**src/rtl/ni_packetizer.sv**
```systemverilog
// ni_packetizer: local-port NoC transmitter. Turns a descriptor plus a
// stream of payload words into a header flit followed by body flits and
// a tail flit. The output is a single flit register with valid/ready
// handshaking towards the router's local input port.
module ni_packetizer #(
    parameter int         DATA_WIDTH = 32,
    parameter int         ADDR_W     = 4,
    parameter logic [2:0] HDR_ID     = 3'b001,
    parameter logic [2:0] BODY_ID    = 3'b010,
    parameter logic [2:0] TAIL_ID    = 3'b100,
    parameter int         MAX_PLD    = 4094
) (
    input  logic                  clk,
    input  logic                  rst,
    input  logic [ADDR_W-1:0]     cur_addr,
    input  logic                  msg_valid,
    output logic                  msg_ready,
    input  logic [ADDR_W-1:0]     msg_dst,
    input  logic [11:0]           msg_len,
    input  logic                  pld_valid,
    output logic                  pld_ready,
    input  logic [28:0]           pld_data,
    output logic [DATA_WIDTH-1:0] data_out,
    output logic                  valid_out,
    input  logic                  ready_in,
    output logic                  pkt_sent,
    output logic                  err_len
);

    typedef enum logic {IDLE, PAYLOAD} state_t;

    localparam logic [11:0] MAX_LEN = 12'(MAX_PLD);

    state_t                state, state_next;
    logic [11:0]           remaining, remaining_next;
    logic [DATA_WIDTH-1:0] flit_q, flit_next;
    logic                  valid_q, valid_next;
    logic                  err_q, err_next;
    logic                  slot_free;
    logic                  len_ok;
    logic                  is_tail_word;

    // The register may take a new flit when empty or when its flit leaves now.
    assign slot_free    = !valid_q || ready_in;
    assign len_ok       = (msg_len != 12'd0) && (msg_len <= MAX_LEN);
    assign is_tail_word = (remaining == 12'd1);

    assign data_out  = flit_q;
    assign valid_out = valid_q;
    assign err_len   = err_q;
    assign pkt_sent  = rst && valid_q && ready_in && (flit_q[DATA_WIDTH-1 -: 3] == TAIL_ID);

    // Handshakes, next state and the next content of the output register.
    always_comb begin
        state_next     = state;
        remaining_next = remaining;
        flit_next      = flit_q;
        valid_next     = valid_q;
        err_next       = 1'b0;
        msg_ready      = 1'b0;
        pld_ready      = 1'b0;
        if (slot_free) begin
            valid_next = 1'b0;
        end
        case (state)
            IDLE: begin
                msg_ready = rst && slot_free;
                if (msg_valid && msg_ready) begin
                    if (len_ok) begin
                        flit_next      = {HDR_ID, msg_len + 12'd1, msg_dst, cur_addr, 9'd0};
                        valid_next     = 1'b1;
                        remaining_next = msg_len;
                        state_next     = PAYLOAD;
                    end else begin
                        err_next = 1'b1;
                    end
                end
            end
            PAYLOAD: begin
                pld_ready = rst && slot_free;
                if (pld_valid && pld_ready) begin
                    flit_next      = {(is_tail_word ? TAIL_ID : BODY_ID), pld_data};
                    valid_next     = 1'b1;
                    remaining_next = remaining - 12'd1;
                    if (is_tail_word) begin
                        state_next = IDLE;
                    end
                end
            end
            default: begin
                state_next = IDLE;
            end
        endcase
    end

    // State, word counter, flit register and error pulse; reset abandons any packet.
    always_ff @(posedge clk) begin
        if (!rst) begin
            state     <= IDLE;
            remaining <= 12'd0;
            flit_q    <= '0;
            valid_q   <= 1'b0;
            err_q     <= 1'b0;
        end else begin
            state     <= state_next;
            remaining <= remaining_next;
            flit_q    <= flit_next;
            valid_q   <= valid_next;
            err_q     <= err_next;
        end
    end

endmodule
```
**config.mk**
```make
export PLATFORM = ihp-sg13g2
export DESIGN_NAME = ni_packetizer
export DESIGN_NICKNAME = d
export VERILOG_FILES = /design/src/rtl/ni_packetizer.sv
export SDC_FILE = /design/constraint.sdc
export NUM_CORES = 1
export LEC_CHECK = 0
export ABC_AREA = 1
export BUFFER_PORTS_ARGS = -buffer_cell sg13g2_buf_2
export CAP_MARGIN = 20
export CORE_AREA = 20 20 147 150
export CTS_CLUSTER_SIZE = 8
export DETAILED_ROUTE_END_ITERATION = 7
export DIE_AREA = 0 0 167 170
export SKIP_CTS_REPAIR_TIMING = 1
export SLEW_MARGIN = 20
export SYNTH_ARGS = -nofsm -noshare
export SYNTH_HDL_FRONTEND = slang
export SYNTH_SLANG_ARGS = --single-unit
```
**constraint.sdc**
```tcl
create_clock -name clk -period 3.08 [get_ports clk]
set_input_delay 0.616 -clock clk [delete_from_list [all_inputs] [get_ports clk]]
set_output_delay 0.616 -clock clk [all_outputs]
set_load 0.01 [all_outputs]
```
**ihp-sg13g2_excerpts/config.mk**
```make
# Excerpt of ihp-sg13g2/config.mk
# A value set with ?= is a default, which the design's own settings replace.
export DONT_USE_CELLS += \
sg13g2_lgcp_1 \
sg13g2_sighold \
sg13g2_slgcp_1 \
sg13g2_dfrbp_2
export MIN_ROUTING_LAYER    ?= Metal2
export MAX_ROUTING_LAYER    ?= Metal5
```
**ihp-sg13g2_excerpts/tech.lef**
```lef
# Excerpt of ihp-sg13g2/lef/sg13g2_tech.lef
LAYER Metal2
  TYPE ROUTING ;
  DIRECTION VERTICAL ;
  PITCH 0.48 ;
  WIDTH 0.20 ;
END Metal2
LAYER Metal3
  TYPE ROUTING ;
  DIRECTION HORIZONTAL ;
  PITCH 0.42 ;
  WIDTH 0.20 ;
END Metal3
LAYER Metal4
  TYPE ROUTING ;
  DIRECTION VERTICAL ;
  PITCH 0.48 ;
  WIDTH 0.20 ;
END Metal4
LAYER Metal5
  TYPE ROUTING ;
  DIRECTION HORIZONTAL ;
  PITCH 0.42 ;
  WIDTH 0.20 ;
END Metal5
# Excerpt of ihp-sg13g2/lef/sg13g2_stdcell.lef
SITE CoreSite
  CLASS CORE ;
  SIZE 0.48 BY 3.78 ;
END CoreSite
```
**ihp-sg13g2_excerpts/setRC.tcl**
```tcl
# Excerpt of ihp-sg13g2/setRC.tcl
# Resistance in kohm and capacitance in pF, per um of wire. Final timing uses extracted values instead.
set_layer_rc -layer Metal2 -resistance 2.53519E-03 -capacitance 1.69121E-04
set_layer_rc -layer Metal3 -resistance 1.54329E-03 -capacitance 1.82832E-04
set_layer_rc -layer Metal4 -resistance 6.31424E-04 -capacitance 1.66454E-04
set_layer_rc -layer Metal5 -resistance 6.84051E-04 -capacitance 8.57431E-05
set_wire_rc -signal -resistance 2.07259E-03 -capacitance 1.73072E-04
set_wire_rc -clock -resistance 2.48603E-03 -capacitance 1.44812E-04
```
**ihp-sg13g2_excerpts/cells.lib**
```liberty
/* Parts of the Liberty data used for synthesis and timing (excerpt, values as in the source).
   Cells: for some kinds of gate, the type with the most instances after synthesis of the first run.
   Some cells of the worst setup path after synthesis of the first run are included. Delay tables
   are given for some arcs of that path, cut to the rows and columns near its slews and loads. Other
   cells, attributes and tables are omitted. */
/* ihp-sg13g2/lib/sg13g2_stdcell_typ_1p20V_25C.lib */
library (sg13g2_stdcell_typ_1p20V_25C) {
  delay_model : table_lookup;
  capacitive_load_unit (1,pf);
  leakage_power_unit : "1pW";
  time_unit : "1ns";
  voltage_unit : "1V";
  nom_temperature : 25;
  nom_voltage : 1.2;
  operating_conditions (sg13g2_stdcell_typ_1p20V_25C) {
    process : 1;
    temperature : 25;
    voltage : 1.2;
  }
  lu_table_template (TIMING_DELAY_7x7ds1) {
    variable_1 : input_net_transition;
    variable_2 : total_output_net_capacitance;
  }
  cell (sg13g2_buf_4) {
    area : 14.5152;
    pin (X) {
      direction : "output";
      function : "A";
      timing () {
        related_pin : "A";
        timing_sense : positive_unate;
        timing_type : combinational;
        cell_fall (TIMING_DELAY_7x7ds1) {
          index_1 ("0.0186, 0.0966");
          index_2 ("0.001, 0.0936, 0.156");
          values ( \
            "0.0624446, 0.126646, 0.162059", \
            "0.0998451, 0.165055, 0.200625" \
          );
        }
      }
    }
    pin (A) {
      direction : "input";
      capacitance : 0.00370215;
      rise_capacitance : 0.0038592;
      fall_capacitance : 0.00354511;
    }
  }
  cell (sg13g2_dfrbpq_1) {
    area : 48.9888;
    cell_leakage_power : 510.516;
    pin (Q) {
      direction : "output";
      function : "IQ";
    }
    pin (CLK) {
      direction : "input";
      capacitance : 0.00276968;
      rise_capacitance : 0.00296935;
      fall_capacitance : 0.00253673;
    }
    pin (D) {
      direction : "input";
      capacitance : 0.00141962;
      rise_capacitance : 0.00140953;
      fall_capacitance : 0.00142972;
    }
    pin (RESET_B) {
      direction : "input";
      capacitance : 0.00508666;
      rise_capacitance : 0.00509659;
      fall_capacitance : 0.00507838;
    }
    ff (IQ,IQN) {
      clear : "RESET_B'";
      clocked_on : "CLK";
      next_state : "D";
    }
  }
  cell (sg13g2_inv_1) {
    area : 5.4432;
    cell_leakage_power : 63.0032;
    pin (Y) {
      direction : "output";
      function : "!(A)";
    }
    pin (A) {
      direction : "input";
      capacitance : 0.00286745;
      rise_capacitance : 0.0029192;
      fall_capacitance : 0.00281571;
    }
  }
  cell (sg13g2_nand2_1) {
    area : 7.2576;
    cell_leakage_power : 81.2456;
    pin (Y) {
      direction : "output";
      function : "!(A*B)";
      timing () {
        related_pin : "A";
        timing_sense : negative_unate;
        timing_type : combinational;
        cell_rise (TIMING_DELAY_7x7ds1) {
          index_1 ("0.0186, 0.0966");
          index_2 ("0.001, 0.0234");
          values ( \
            "0.022718, 0.0868603", \
            "0.0437056, 0.129513" \
          );
        }
        cell_fall (TIMING_DELAY_7x7ds1) {
          index_1 ("0.0186, 0.0966");
          index_2 ("0.001, 0.0234");
          values ( \
            "0.0301493, 0.124142", \
            "0.0529312, 0.165599" \
          );
        }
      }
    }
    pin (A) {
      direction : "input";
      capacitance : 0.00288593;
      rise_capacitance : 0.00292764;
      fall_capacitance : 0.00284422;
    }
    pin (B) {
      direction : "input";
      capacitance : 0.00297812;
      rise_capacitance : 0.00309603;
      fall_capacitance : 0.0028602;
    }
  }
  cell (sg13g2_nand2_2) {
    area : 10.8864;
    pin (Y) {
      direction : "output";
      function : "!(A*B)";
      timing () {
        related_pin : "B";
        timing_sense : negative_unate;
        timing_type : combinational;
        cell_fall (TIMING_DELAY_7x7ds1) {
          index_1 ("0.0186, 0.0966");
          index_2 ("0.001, 0.0468");
          values ( \
            "0.0335398, 0.133185", \
            "0.0573555, 0.170153" \
          );
        }
      }
    }
    pin (A) {
      direction : "input";
      capacitance : 0.00559162;
      rise_capacitance : 0.00568422;
      fall_capacitance : 0.00549903;
    }
    pin (B) {
      direction : "input";
      capacitance : 0.00571313;
      rise_capacitance : 0.00595231;
      fall_capacitance : 0.00547395;
    }
  }
  cell (sg13g2_nor3_2) {
    area : 16.3296;
    pin (Y) {
      direction : "output";
      function : "!(A+B+C)";
      timing () {
        related_pin : "C";
        timing_sense : negative_unate;
        timing_type : combinational;
        cell_rise (TIMING_DELAY_7x7ds1) {
          index_1 ("0.0186, 0.0966, 0.174, 0.3294");
          index_2 ("0.001, 0.0468, 0.078");
          values ( \
            "0.0462979, 0.253526, 0.390759", \
            "0.0695274, 0.282839, 0.420789", \
            "0.0837911, 0.313448, 0.451341", \
            "0.103388, 0.372808, 0.514885" \
          );
        }
      }
    }
    pin (A) {
      direction : "input";
      capacitance : 0.00575969;
      rise_capacitance : 0.00569391;
      fall_capacitance : 0.00582547;
    }
    pin (B) {
      direction : "input";
      capacitance : 0.0057518;
      rise_capacitance : 0.00575015;
      fall_capacitance : 0.00575344;
    }
    pin (C) {
      direction : "input";
      capacitance : 0.00557185;
      rise_capacitance : 0.00574315;
      fall_capacitance : 0.00540054;
    }
  }
}
```
The excerpt's cells in the synthesized netlist of the first run
- instances and area (cell type ; number ; total area (um^2)):
    nand2_1 ; 112 ; 812.9
    inv_1 ; 53 ; 288.5
    dfrbpq_1 ; 47 ; 2302.5
    buf_4 ; 5 ; 72.6
    nor3_2 ; 2 ; 32.7
    nand2_2 ; 2 ; 21.8
    types not in the excerpt (17) ; 220 ; 2008.4
    total ; 441 ; 5539.2

Slew, load and delay along the worst setup path after synthesis of the first run
OpenSTA, ideal clock, no wires.
- path kind: input port to flip-flop
- input arrival: 0.6160 ns
- arc by arc (cell type ; arc ; edge in and out ; slew at the input (ns) ; fanout ; load (pF) ; arc delay (ns) ; output arrival (ns)):
    nand2_2 ; B to Y ; rise to fall ; 0.0000 ; 3 ; 0.0133 ; 0.0537 ; 0.6697
    nor3_2 ; C to Y ; fall to rise ; 0.0486 ; 4 ; 0.0136 ; 0.1127 ; 0.7825
    nand4_1 ; A to Y ; rise to fall ; 0.1234 ; 4 ; 0.0139 ; 0.2001 ; 0.9826
    nor3_2 ; C to Y ; fall to rise ; 0.1944 ; 5 ; 0.0169 ; 0.1677 ; 1.1504
    nand4_1 ; A to Y ; rise to fall ; 0.1613 ; 3 ; 0.0088 ; 0.1678 ; 1.3181
    nand3_1 ; A to Y ; fall to rise ; 0.1496 ; 1 ; 0.0039 ; 0.0699 ; 1.3880
    buf_4 ; A to X ; rise to rise ; 0.0552 ; 10 ; 0.0309 ; 0.1150 ; 1.5030
    nand2_2 ; A to Y ; rise to fall ; 0.0487 ; 6 ; 0.0198 ; 0.0805 ; 1.5836
    buf_4 ; A to X ; fall to fall ; 0.0790 ; 10 ; 0.0285 ; 0.1107 ; 1.6942
    nand2_1 ; A to Y ; fall to rise ; 0.0381 ; 1 ; 0.0029 ; 0.0339 ; 1.7282
    nand2_1 ; A to Y ; rise to fall ; 0.0316 ; 1 ; 0.0028 ; 0.0420 ; 1.7701
    nor2b_1 ; A to Y ; fall to rise ; 0.0425 ; 1 ; 0.0014 ; 0.0449 ; 1.8150
- data arrival time: 1.8150 ns
- required time: 2.9592 ns
- setup slack: 1.1442 ns

==> results of run 1 <==
-- Yosys cell counts --
cell type,n,area [um2]
sg13g2_nand2_1,112,813
sg13g2_inv_1,53,288
sg13g2_nand3_1,50,454
sg13g2_dfrbpq_1,47,2300
sg13g2_nor2b_1,42,381
sg13g2_nor2_1,20,145
sg13g2_o21ai_1,20,181
sg13g2_a21oi_1,19,172
sg13g2_buf_1,18,131
sg13g2_nand2b_1,15,136
sg13g2_xnor2_1,8,116
sg13g2_buf_4,5,72.6
sg13g2_nand3b_1,5,63.5
sg13g2_nor4_1,5,54.4
sg13g2_buf_2,4,36.3
sg13g2_nand4_1,4,43.5
sg13g2_nor3_1,4,36.3
sg13g2_a22oi_1,3,32.5
sg13g2_nand2_2,2,21.8
sg13g2_nor3_2,2,32.7
sg13g2_and2_1,1,9.07
sg13g2_or2_1,1,9.07
sg13g2_tiehi,1,7.26
-- stage by stage --
| stage | util, % | std cells | hold slack [ns] | power (mW) |
|---|---|---|---|---|
| floorplan | - | 487 | 0.318 | 1.09 |
| global placement | 42.5 | 587 | 0.322 | 1.18 |
| detailed placement | 42.5 | 587 | 0.330 | 1.18 |
| CTS | 43.4 | 597 | 0.345 | 1.43 |
| global route | 43.4 | 597 | 0.366 | 1.49 |
| finish | 43.4 | 597 | 0.343 | 1.42 |
-- layout make-up --
class	count	area, um2
fill	1045	8950
multi-input combinational	313	2700
sequential	47	2300
timing repair buffer	127	1090
tie	47	341
inverter	53	288
clock buffer	9	131
clock inverter	1	5.44
-- worst max-delay path by stage --
stage | to | slack (ns) | depth (start not counted)
finish | data_out[6] | 0.76 | 14
global route | data_out[6] | 0.51 | 14
CTS | data_out[5] | 0.77 | 14
detailed placement | data_out[5] | 0.53 | 14
global placement | data_out[0] | 0.67 | 14
floorplan | data_out[0] | 1.14 | 12
-- critical path: stages --
cell and delay [ns]:
sg13g2_buf_2 0.08, sg13g2_nand2_2 0.09, sg13g2_nor3_2 0.14, sg13g2_nand4_1 0.23, sg13g2_nor3_2 0.20, sg13g2_nand4_1 0.22, sg13g2_nand3_1 0.21, sg13g2_nand2_2 0.09
sg13g2_buf_1 0.13, sg13g2_buf_1 0.15, sg13g2_buf_1 0.13, sg13g2_nand2_1 0.05, sg13g2_nand2_1 0.05, sg13g2_nor2b_1 0.06
-- cells by family after synthesis --
logic type / after synthesis
simple gates: 263
flops: 47
buf+inv: 80
xor+xnor: 8
other cells: 1
compound gates: 42
-- state kept, by name, summed over array words and instances, names as in the netlist --
signal and count:
remaining 12, valid_out 1, err_len 1, data_out 32, state 1
-- routing by layer --
layer	wire length (um)	vias up	part of all wire (%)
Metal3	5650	42	43
Metal1	-	1688	-
Metal2	7240	1313	56
Metal5	0	-	0
Metal4	141	0	1.1
-- power groups by stage --
| stage | clock, mW | sequential, mW | combinational [mW] |
|---|---|---|---|
| final | 0.249 | 0.907 | 0.265 |
| after global routing | 0.280 | 0.910 | 0.302 |
| after CTS | 0.258 | 0.907 | 0.267 |
| after detailed placement | 0 | 0.918 | 0.266 |
| after global placement | 0 | 0.917 | 0.263 |
| after floorplan | 0 | 0.920 | 0.166 |
==> results.md, run 1 <==
Power and ir drop:
- Summed over all cells, the static leakage comes to 581 nW.
- Of the total power, the clock network draws 17.6%.
- The internal portion of the total power is 1.11 mW.
- The share of total power dissipated in sequential elements is 63.8%.
- The share of total power dissipated in combinational logic is 18.6%.
- The maximum vdd drop is 4.28 mV.
- The net load switching power is 0.307 mW.
- The switching portion of total power is 21.6%.
- The power density of the placed cells is 207 nW/um2.

Logic synthesis:
- The average instance in the mapped netlist occupies 12.6 um2.
- The fraction of synthesized area in multiplexers is 0%.
- For this run, the register share of the synthesized area comes to 41.6%.
- The xor and xnor area share after synthesis is 2.10%.
- By area, the combinational part of the netlist is dominated by simple AND/OR/NAND/NOR gates.
- The number of instances in the synthesized netlist is 441.
- For this run, the number of Yosys warnings is 1.
- The count of cell types in the netlist is 23.
- Summing the areas of all and, or, nand and nor instances in the mapped netlist gives 39.7% of the synthesized area.
- The synthesized netlist devotes 6.97% of its cell area to compound gates.
- The summed instance area of the synthesized netlist is 5540 um2.
- The synthesized flop and latch total is 47.

GRT:
- The wire length of the first global-routing pass is 20.4 mm.
- Global routing consumed, on the Metal2 layer, 16.7% of the routing resources.
- The routing usage on Metal3 is 9.42%.
- The all-layer global routing usage is 6.30%.
- The initial antenna violation count is 0.
- The Metal4 routing resource usage after global routing is 0%.
- The via count of the first global-routing pass is 3,191.
- The peak-usage layer in the global routing report is Metal2.
- The overall overflow remaining after global route is 0.
- The pin count of the biggest net entering global routing is 9.

Setup path:
- Data on the critical path is required at its endpoint by 3.19 ns.
- Data arrives at the worst endpoint at 2.43 ns.
- The classification of the worst setup path is input pin to flip-flop.
- The startpoint identified for the worst register-to-register timing path is valid_out.
- The number of cells on the worst reg-to-reg path is 13.
- The reg-to-reg critical path endpoint is data_out[6].
- The launch point of the worst path is msg_len[1].
- Of all nets on the critical path, the largest fanout is 8.
- The type of element launching the critical path is an input pin.
- The critical path endpoint category is a flip-flop.
- Setup slack on the worst reg-to-reg path comes out at 1.37 ns.

Floorplanning:
- The core region is 15,800 um2.
- The die height is 170 um.
- The initialized floorplan defines 33 standard-cell rows.
- The number of tap cells inserted is 0.
- The initial standard-cell utilization of the core is 35.0%.
- The number of primary I/O pins is 91.
- The die width is 167 um.
- The floorplan step defined a die boundary enclosing 28,400 um2.

Clock network:
- The clock insertion delay at the later pin of the skew report is 0.24 ns.
- CTS built an H-tree with a depth of 3.
- The TritonCTS clock tree is built.
- The maximum buffer depth of the clock tree is 2.
- The cell sitting at the root of the clock tree is a sg13g2_buf_4.
- Buffers inserted during clock tree synthesis total 9.
- The clock transition time at the flip-flop clock pins of the worst setup and hold paths is 0.05 ns.
- The clock drives 47 sinks.

Final layout:
- The final design instance area without fill is 6850 um2.
- The library cells used most frequently in the layout, excluding fill and tap cells, are sg13g2_nand2_1, sg13g2_buf_2, sg13g2_inv_1.
- The number of antenna diodes in the final layout is 0.
- The synthesis-to-finish area growth is 23.7%.
- The library cell used most frequently in the layout, excluding fill and tap cells, is sg13g2_nand2_1.
- The share of final-layout standard cells stronger than drive strength 1 is 17.3%.
- The number of nets in the final layout is 652.

STA:
- Setup repair after global routing left no endpoint under its margin.
- The worst-case clock skew is 0.00804 ns.
- The total negative setup slack is 0 ns.
- The number of hold-slack violations in the final timing report came to 0.
- Based on the critical path, the design can be clocked at up to 431 MHz.
- The max-slew violation count is 0.
- The tightest slew margin relative to the limit is 88.5%.
- The final setup violation count is 0.
- The smallest setup slack after layout is 0.762 ns.
- The portion of the clock cycle consumed by the worst path in the final layout is 75.3%.
- Subtracting the final worst setup slack from the clock period gives 2.32 ns.
- The max-fanout violation count is 0.
- For the pin with the worst max-slew slack, the measured transition is 0.289 ns.

Detailed routing:
- Before antenna repair, the detailed router went through 4 iterations.
- The iteration-0 DRC count of the detailed router is 144.
- In the routed design, unresolved DRC markers number 0.
- Dividing the detail-routed via count by the number of cells gives 5.10.
- The final routed wire length divided by cell count is 21.8 um.
- The count of nets left with antenna violations once routing finished came out at 0.
- The routed design has 13.0 mm of wire.
- The total vias in the final route is 3,043.

Place:
- The count of input and output buffers is 90.
- The post-place setup slack is 0.531 ns.
- After legalization and detailed placement, the total HPWL measured 10.8 mm.
- The routability-driven placement congestion ratio is 0.494.
- The cell area after placement is 6720 um2.

Min path:
- The startpoint of the most critical hold path is data_out[29].
- Counting instances, the worst hold path has a depth of 2.
- The endpoint with the worst hold slack is data_out[29].
- The tightest min-delay check is of the flip-flop to flip-flop type.

Status:
- The flow ran to the end, and the final reports show no timing, DRC or antenna violations.

Run:
- The max-capacitance violation count is 0.
(Power assumes the default switching activity.)
==> inputs of run 2 (changes only) <==
==> constraint.sdc (replaced) <==
create_clock -name clk -period 2 [get_ports clk]
set_input_delay 0.4 -clock clk [delete_from_list [all_inputs] [get_ports clk]]
set_output_delay 0.4 -clock clk [all_outputs]
set_load 0.01 [all_outputs]
==> run 2 against run 1 <==
Net effect:
- clock-buffer cell count stayed put
- via count up 0.36%
- first-iteration DRC count fell by 24%
- clock power grew 52%
- largest cell class unchanged
- final cell count up 1.3%
- largest power group unchanged
- sequential power up 54%
==> results.md, run 2 (synthesis results as in run 1) <==
Detailed routing:
- After detailed routing, the average wire length per cell comes to 21.0 um.
- The detailed router finished its first iteration with 109 violations.
- The via density per instance is 5.05.
- The routed layout has 3,054 vias.
- After detailed routing, the number of remaining DRC violations is 0.
- The iteration count of the initial detailed-routing pass is 4.
- The number of routed nets with antenna violations is 0.
- The final layout contains routed wiring with a total length of 12.7 mm.

Setup path:
- The type of element launching the critical path is an input pin.
- The critical path endpoint category is a flip-flop.
- STA puts the critical path data required time at 2.11 ns.
- The reg-to-reg critical path endpoint is remaining[10].
- The logic depth of the worst register-to-register path is 11.
- The critical path goes through buf_2 -> inv_1 -> nor3_2 -> nand4_1 -> nor3_2 -> nand4_1 -> nand3_1 -> nand2_2 -> buf_1 -> buf_1 -> nand2_1 -> nor2b_1.
- Following the worst setup path forward leads to its endpoint at data_out[20].
- The worst flop-to-flop path startpoint is remaining[0].
- The maximum net fanout on the critical path is 8.
- The register-to-register setup slack is 0.37 ns.
- The critical path data arrival time is 1.77 ns.
- In this design, the stage delay of the slowest critical-path cell is 0.17 ns.
- The launch point of the worst path is msg_len[3].
- By startpoint and endpoint, the worst setup path is classified as input pin to flip-flop.
- Among all stages on the critical path, the largest delay is contributed by sg13g2_nand4_1.

Status:
- The flow ran to the end, and the final reports show no timing, DRC or antenna violations.

Place:
- The detailed placer's ending HPWL is 10.6 mm.
- The post-place setup slack is 0.0964 ns.
- The count of input and output buffers is 90.
- At the end of routability-driven placement, the weighted congestion stood at 0.499.

Floorplanning:
- The die is 170 um tall.
- The standard-cell row count is 33.
- The total area inside the core boundary comes to 15,800 um2.
- The floorplan step set the die width to 167 um.
- The die covers 28,400 um2.
- The number of primary I/O pins is 91.
- Once the floorplan was initialized, standard cells occupied 35.0% of the core.
- The number of tap cells inserted is 0.

Clock network:
- The tree is rooted in a sg13g2_buf_4.
- The clock insertion delay at the later pin of the skew report is 0.23 ns.
- The total clock buffers created by CTS is 9.
- TritonCTS built the clock tree.
- No sink is reached through more buffers than the 2 on the longest clock path.
- Counting every sink on the clock net gives 47.
- The H-tree was split into 3 levels.
- The clock transition time at the flip-flop clock pins of the worst setup and hold paths is 0.05 ns.

STA:
- The portion of the clock cycle consumed by the worst path in the final layout is 83.0%.
- The minimum clock period after layout is 1.66 ns.
- The fmax is 602 MHz.
- The number of hold-slack violations in the final timing report was 0.
- For the pin with the worst max-slew slack, the measured transition is 0.232 ns.
- The total negative setup slack is 0 ns.
- Setup repair after global routing left no endpoint under its margin.
- The worst-case clock skew is 0.00483 ns.
- The smallest setup slack after layout is 0.339 ns.
- The final setup violation count is 0.
- The tightest slew margin relative to the limit is 90.8%.
- The max-slew violation count is 0.
- The max-fanout violation count is 0.

Run:
- The tool flagged a number of max-cap violations equal to 0.

Final layout:
- The post-route netlist has 17.2% of its cells at a drive strength greater than 1.
- The library cells used most frequently in the layout, excluding fill and tap cells, are sg13g2_nand2_1, sg13g2_buf_2, sg13g2_inv_1.
- The flip-flop count of the largest register after layout is 32.
- The layout has 1,074 filler cells.
- 0 antenna diodes ended up in the layout.
- The synthesis-to-finish area growth is 24.8%.
- The final layout contains 660 nets.
- The library cell used most frequently in the layout, excluding fill and tap cells, is sg13g2_nand2_1.

Power and ir drop:
- Dividing total power by cell area gives a power density of 315 nW/um2.
- The maximum vdd drop is 12.2 mV.
- In this run the static leakage power is 570 nW.

Min path:
- The worst hold path begins at data_out[29].
- The tightest min-delay check is of the flip-flop to flip-flop type.

GRT:
- The overall overflow remaining after global route is 0.
- The initial antenna violation count came to 0.
- The pin count of the biggest net entering global routing is 9.
- The all-layer global routing usage is 6.14%.
- The via count of the first global-routing pass is 3,158.
- The first global-routing pass estimated 19.9 mm of wire.
-- run 2: worst max-delay path: cells and delay by family --
kind	cells	cell delay, ns
buffers and inverters	4	0.37
AND/OR/NAND/NOR	8	1.01
-- run 2: layout make-up --
type                            count  area [um2]  area share (%)
Inverter                           53         288            4.17
Sequential cell                    47        2300            33.3
Tie cell                           47         341            4.93
Multi-Input combinational cell    313        2700            39.1
Clock buffer                        9         131            1.89
Timing Repair Buffer              135        1140            16.6
Clock inverter                      1        5.44          0.0787
-- run 2: report_power, final --
group / internal (mW) / switching, mW / total (mW)
sequential: 1.37 / 0.0297 / 1.40
clock: 0.167 / 0.210 / 0.378
combinational: 0.184 / 0.224 / 0.408
-- run 2: worst min path at each step --
stage | slack [ns] | to | depth (start not counted)
4_1_cts | 0.33 | data_out[29] | 2
5_1_grt | 0.35 | err_len | 3
6_report | 0.33 | data_out[29] | 2
3_3_place_gp | 0.32 | data_out[29] | 2
3_5_place_dp | 0.32 | data_out[29] | 2
2_1_floorplan | 0.32 | data_out[29] | 2
-- run 2: layer usage --
layer / part of all wire [%] / wire, um / track usage [%] / vias up
Metal1: - / - / - / 1705
Metal2: 54 / 6830 / 16.1 / 1296
Metal3: 43 / 5440 / 9.34 / 53
Metal4: 3.3 / 415 / 0 / 0
Metal5: 0 / 0 / 0 / -
-- run 2: per-stage QoR --
| step | cells | hold WS, ns | instance area [um2] | util, % | power, mW |
|---|---|---|---|---|---|
| 2_1_floorplan | 487 | 0.318 | 5870 | - | 1.67 |
| 3_3_place_gp | 595 | 0.315 | 6780 | 42.9 | 1.82 |
| 3_5_place_dp | 595 | 0.318 | 6780 | 42.9 | 1.82 |
| 4_1_cts | 605 | 0.332 | 6910 | 43.7 | 2.21 |
| 5_1_grt | 605 | 0.349 | 6910 | 43.7 | 2.30 |
| 6_report | 605 | 0.327 | 6910 | 43.7 | 2.18 |
==> inputs of run 3 (changes only) <==
--- a/config.mk
+++ b/config.mk
@@ -5,13 +5,13 @@
 export SDC_FILE = /design/constraint.sdc
 export NUM_CORES = 1
 export LEC_CHECK = 0
-export ABC_AREA = 1
+export ABC_AREA = 0
 export BUFFER_PORTS_ARGS = -buffer_cell sg13g2_buf_2
 export CAP_MARGIN = 20
-export CORE_AREA = 20 20 147 150
+export CORE_AREA = 20 20 144 147
 export CTS_CLUSTER_SIZE = 8
 export DETAILED_ROUTE_END_ITERATION = 7
-export DIE_AREA = 0 0 167 170
+export DIE_AREA = 0 0 164 167
 export SKIP_CTS_REPAIR_TIMING = 1
 export SLEW_MARGIN = 20
 export SYNTH_ARGS = -nofsm -noshare
==> constraint.sdc (replaced) <==
create_clock -name clk -period 1.4 [get_ports clk]
set_input_delay 0.28 -clock clk [delete_from_list [all_inputs] [get_ports clk]]
set_output_delay 0.28 -clock clk [all_outputs]
set_load 0.01 [all_outputs]
==> run 3 against run 2 <==
Net effect:
- non-clock buffer count grew 15
- cell area shrank 2.3%
- clock skew grew 0.0014 ns
- via count shrank 4.3%
- die area shrank 3.5%
- setup slack lost 0.22 ns
- clock power grew 47%
- hold slack lost 0.11 ns
- combinational power grew 28%
- largest power group unchanged
==> results.md, run 3 <==
GRT:
- The via count of the first global-routing pass is 3,031.
- The initial antenna violation count is 0.
- The all-layer global routing usage is 6.35%.
- Entering global routing, the biggest net connects 9 pins.
- Global routing finished with a remaining overflow of 0.
- The wire length of the first global-routing pass is 19.7 mm.

Setup path:
- STA classifies the critical path startpoint as a flip-flop.
- The maximum net fanout on the critical path is 8.
- STA classifies the critical path endpoint as a flip-flop.
- The critical path data arrival time is 1.38 ns.
- The worst setup path is of the flip-flop to flip-flop kind.
- For the worst setup path, the data required time is 1.50 ns.

STA:
- The fmax is 780 MHz.
- The portion of the clock cycle consumed by the worst path in the final layout is 91.5%.
- Setup repair after global routing left no endpoint under its margin.
- The worst slack on hold paths is 0.215 ns.
- Setup violations remaining at the end of the flow were counted as 0.
- The number of hold-slack violations in the final timing report was 0.
- The tightest slew margin relative to the limit is 90.3%.
- The max-fanout violation count is 0.
- The max-slew violation count is 0.
- The worst-case clock skew is 0.00625 ns.
- The minimum clock period after layout is 1.28 ns.
- The total negative setup slack is 0 ns.
- The smallest setup slack after layout is 0.118 ns.
- At the pin with the least slew margin, the transition time is 0.244 ns.

Floorplanning:
- The number of tap cells inserted is 0.
- In this run the core area contains 32 standard-cell rows.
- The area of the placeable core is 15,000 um2.
- Pin placement for this block handled 91 I/O pins.
- The full die area is 27,400 um2.
- The die is 164 um wide.
- The initial standard-cell utilization of the core is 34.9%.
- The die height is 167 um.

Clock network:
- The total clock buffers created by CTS is 9.
- The TritonCTS clock tree is built.
- The clock passes through at most 2 buffers.
- The number of clock sinks seen by CTS is 47.
- The clock transition time at the flip-flop clock pins of the worst setup and hold paths is 0.05 ns.
- The number of H-tree levels is 3.
- The clock insertion delay at the later pin of the skew report is 0.24 ns.
- The root buffer cell is sg13g2_buf_4.

Power and ir drop:
- The internal power contribution is 2.42 mW.
- The power density of the placed cells is 453 nW/um2.
- The switching portion of total power is 21.0%.
- The maximum vdd drop is 7.77 mV.
- The net load switching power is 0.643 mW.
- The design draws 3.06 mW.
- In this run, the combinational gates consume 17.0% of the power.
- The clock network is responsible for 18.1% of the overall power.
- Sequential cells burn 64.9% of the power.
- The leakage power figure is 537 nW.

Logic synthesis:
- Among all cell types in the netlist, the one instantiated most often is sg13g2_o21ai_1.
- Summing the areas of all xor and xnor instances in the mapped netlist gives 3.05% of the synthesized area.
- The compound-gate portion of the synthesized area is 17.1%.
- The fraction of synthesized area in multiplexers is 7.63%.
- The synthesized flop and latch total is 47.
- The largest family of logic cells by synthesized area is simple AND/OR/NAND/NOR gates.
- Of the total synthesized cell area, the portion taken by AND, OR, NAND and NOR gates is 23.1%.
- Among all flip-flop cells after synthesis, the most frequent one is sg13g2_dfrbpq_1.
- Summing every instance area after synthesis gives 5230 um2.
- The biggest area contributor in the post-synthesis netlist is sg13g2_dfrbpq_1.
- The share of the yosys chip area belonging to registers is 44.0%.
- The synthesized area per cell is 15.5 um2.
- By area the synthesized netlist is led by sg13g2_dfrbpq_1, sg13g2_o21ai_1, sg13g2_mux2_1.
- After synthesis, the most frequently instantiated cells are sg13g2_o21ai_1, sg13g2_dfrbpq_1, sg13g2_nand2_1.
- After technology mapping, the gate count stands at 338.
- For this run, the number of Yosys warnings is 1.
- The count of cell types in the netlist is 32.
- In this run the biggest area consumer among cell types represents 44.0% of the synthesized area.

Place:
- Detailed placement ended at an HPWL of 10.9 mm.
- The count of input and output buffers is 90.
- The routability-driven placement congestion ratio is 0.499.
- Summing all placed instances gives a cell area of 6620 um2.
- The post-place setup slack is -0.0667 ns.

Final layout:
- Once layout is done, the placed cells without fillers occupy 6750 um2.
- The most common cell after layout, fill and taps aside is sg13g2_buf_2.
- Cells with a size suffix above 1 make up 22.0% of the layout.
- The synthesis-to-finish area growth is 29.1%.
- The flip-flop count of the largest register after layout is 32.
- Registers take 2300 um2.
- The number of nets in the final layout is 574.
- The number of inserted diodes is 0.
- The multi-input combinational cells in the finished layout cover a total of 2660 um2.
- The library cells used most frequently in the layout, excluding fill and tap cells, are sg13g2_buf_2, sg13g2_o21ai_1, sg13g2_buf_1.
- The number of inserted filler cells in the final layout is 954.

Detailed routing:
- The via density per instance is 5.63.
- The routed design uses 5.90 mm of Metal3 wire.
- The aggregate routed wire length is 13.1 mm.
- Detailed routing placed a total of 457 um of wire on Metal4.
- Dividing the detail-routed wire length by the instance count gives 25.3 um.
- The detailed-routing wirelength on Metal2 is 6.74 mm.
- In the routed design, unresolved DRC markers number 0.
- The total vias in the final route is 2,922.
- The iteration count of the initial detailed-routing pass is 4.
- The detail route stage leaves a number of antenna-violating nets equal to 0.
- The iteration-0 DRC count of the detailed router is 157.

Min path:
- In this run the worst hold path is classified as input pin to flip-flop.

Status:
- The run finished with clean final reports.

Run:
- The max-capacitance violation count is 0.
## run 3: logic make-up after synthesis
group	after synthesis
AOI/OAI and AO/OA	94
xor gates and xnor gates	11
buffers and inverters	29
DFF	47
muxes	22
other	1
and+or+nand+nor	134
## run 3: path summary, 6_finish.rpt
kind / startpoint / endpoint / slack (ns) / depth (start not counted)
worst min-delay path: pld_data[4] / data_out[4] / 0.21 / 3
worst max-delay path: valid_out / data_out[10] / 0.12 / 8
worst max register to register: valid_out / data_out[10] / 0.12 / 8
worst min register to register: data_out[19] / data_out[19] / 0.30 / 2
## run 3: final cells by class
class,instances,share of cell area (%)
inverter,4,0.322
multi-input combinational,261,39.4
clock inverter,1,0.0806
timing repair buffer,150,19.1
tie,47,5.05
sequential,47,34.1
clock buffer,9,1.93
## run 3: layer usage
layer   share of wire [%]  global-route usage (%)  up-vias
Metal1                  -                       -     1561
Metal2                 51                    15.5     1289
Metal3                 45                    10.4       70
Metal4                3.5                  0.0811        2
Metal5               0.21                       0        -
## run 3: power by group through the flow
stage | Combinational, mW | Sequential [mW] | Clock [mW]
after floorplan | 0.300 | 2.01 | 0
after global placement | 0.514 | 2.01 | 0
after detailed placement | 0.520 | 2.01 | 0
after CTS | 0.522 | 1.98 | 0.584
after global routing | 0.576 | 1.99 | 0.628
final | 0.521 | 1.99 | 0.555
## run 3: stage by stage
step	util, %	std cells
floorplan	-	384
global placement	44.2	509
detailed placement	44.2	509
CTS	45.1	519
global route	45.1	519
finish	45.1	519
## run 3: worst max-delay path, stage by stage, from the launching register on
cell and delay, ns:
sg13g2_dfrbpq_1 0.20, sg13g2_nand2b_2 0.05, sg13g2_buf_1 0.13, sg13g2_nand3_1 0.12, sg13g2_nor2_1 0.18, sg13g2_buf_2 0.18
sg13g2_buf_2 0.15, sg13g2_o21ai_1 0.10, sg13g2_o21ai_1 0.06
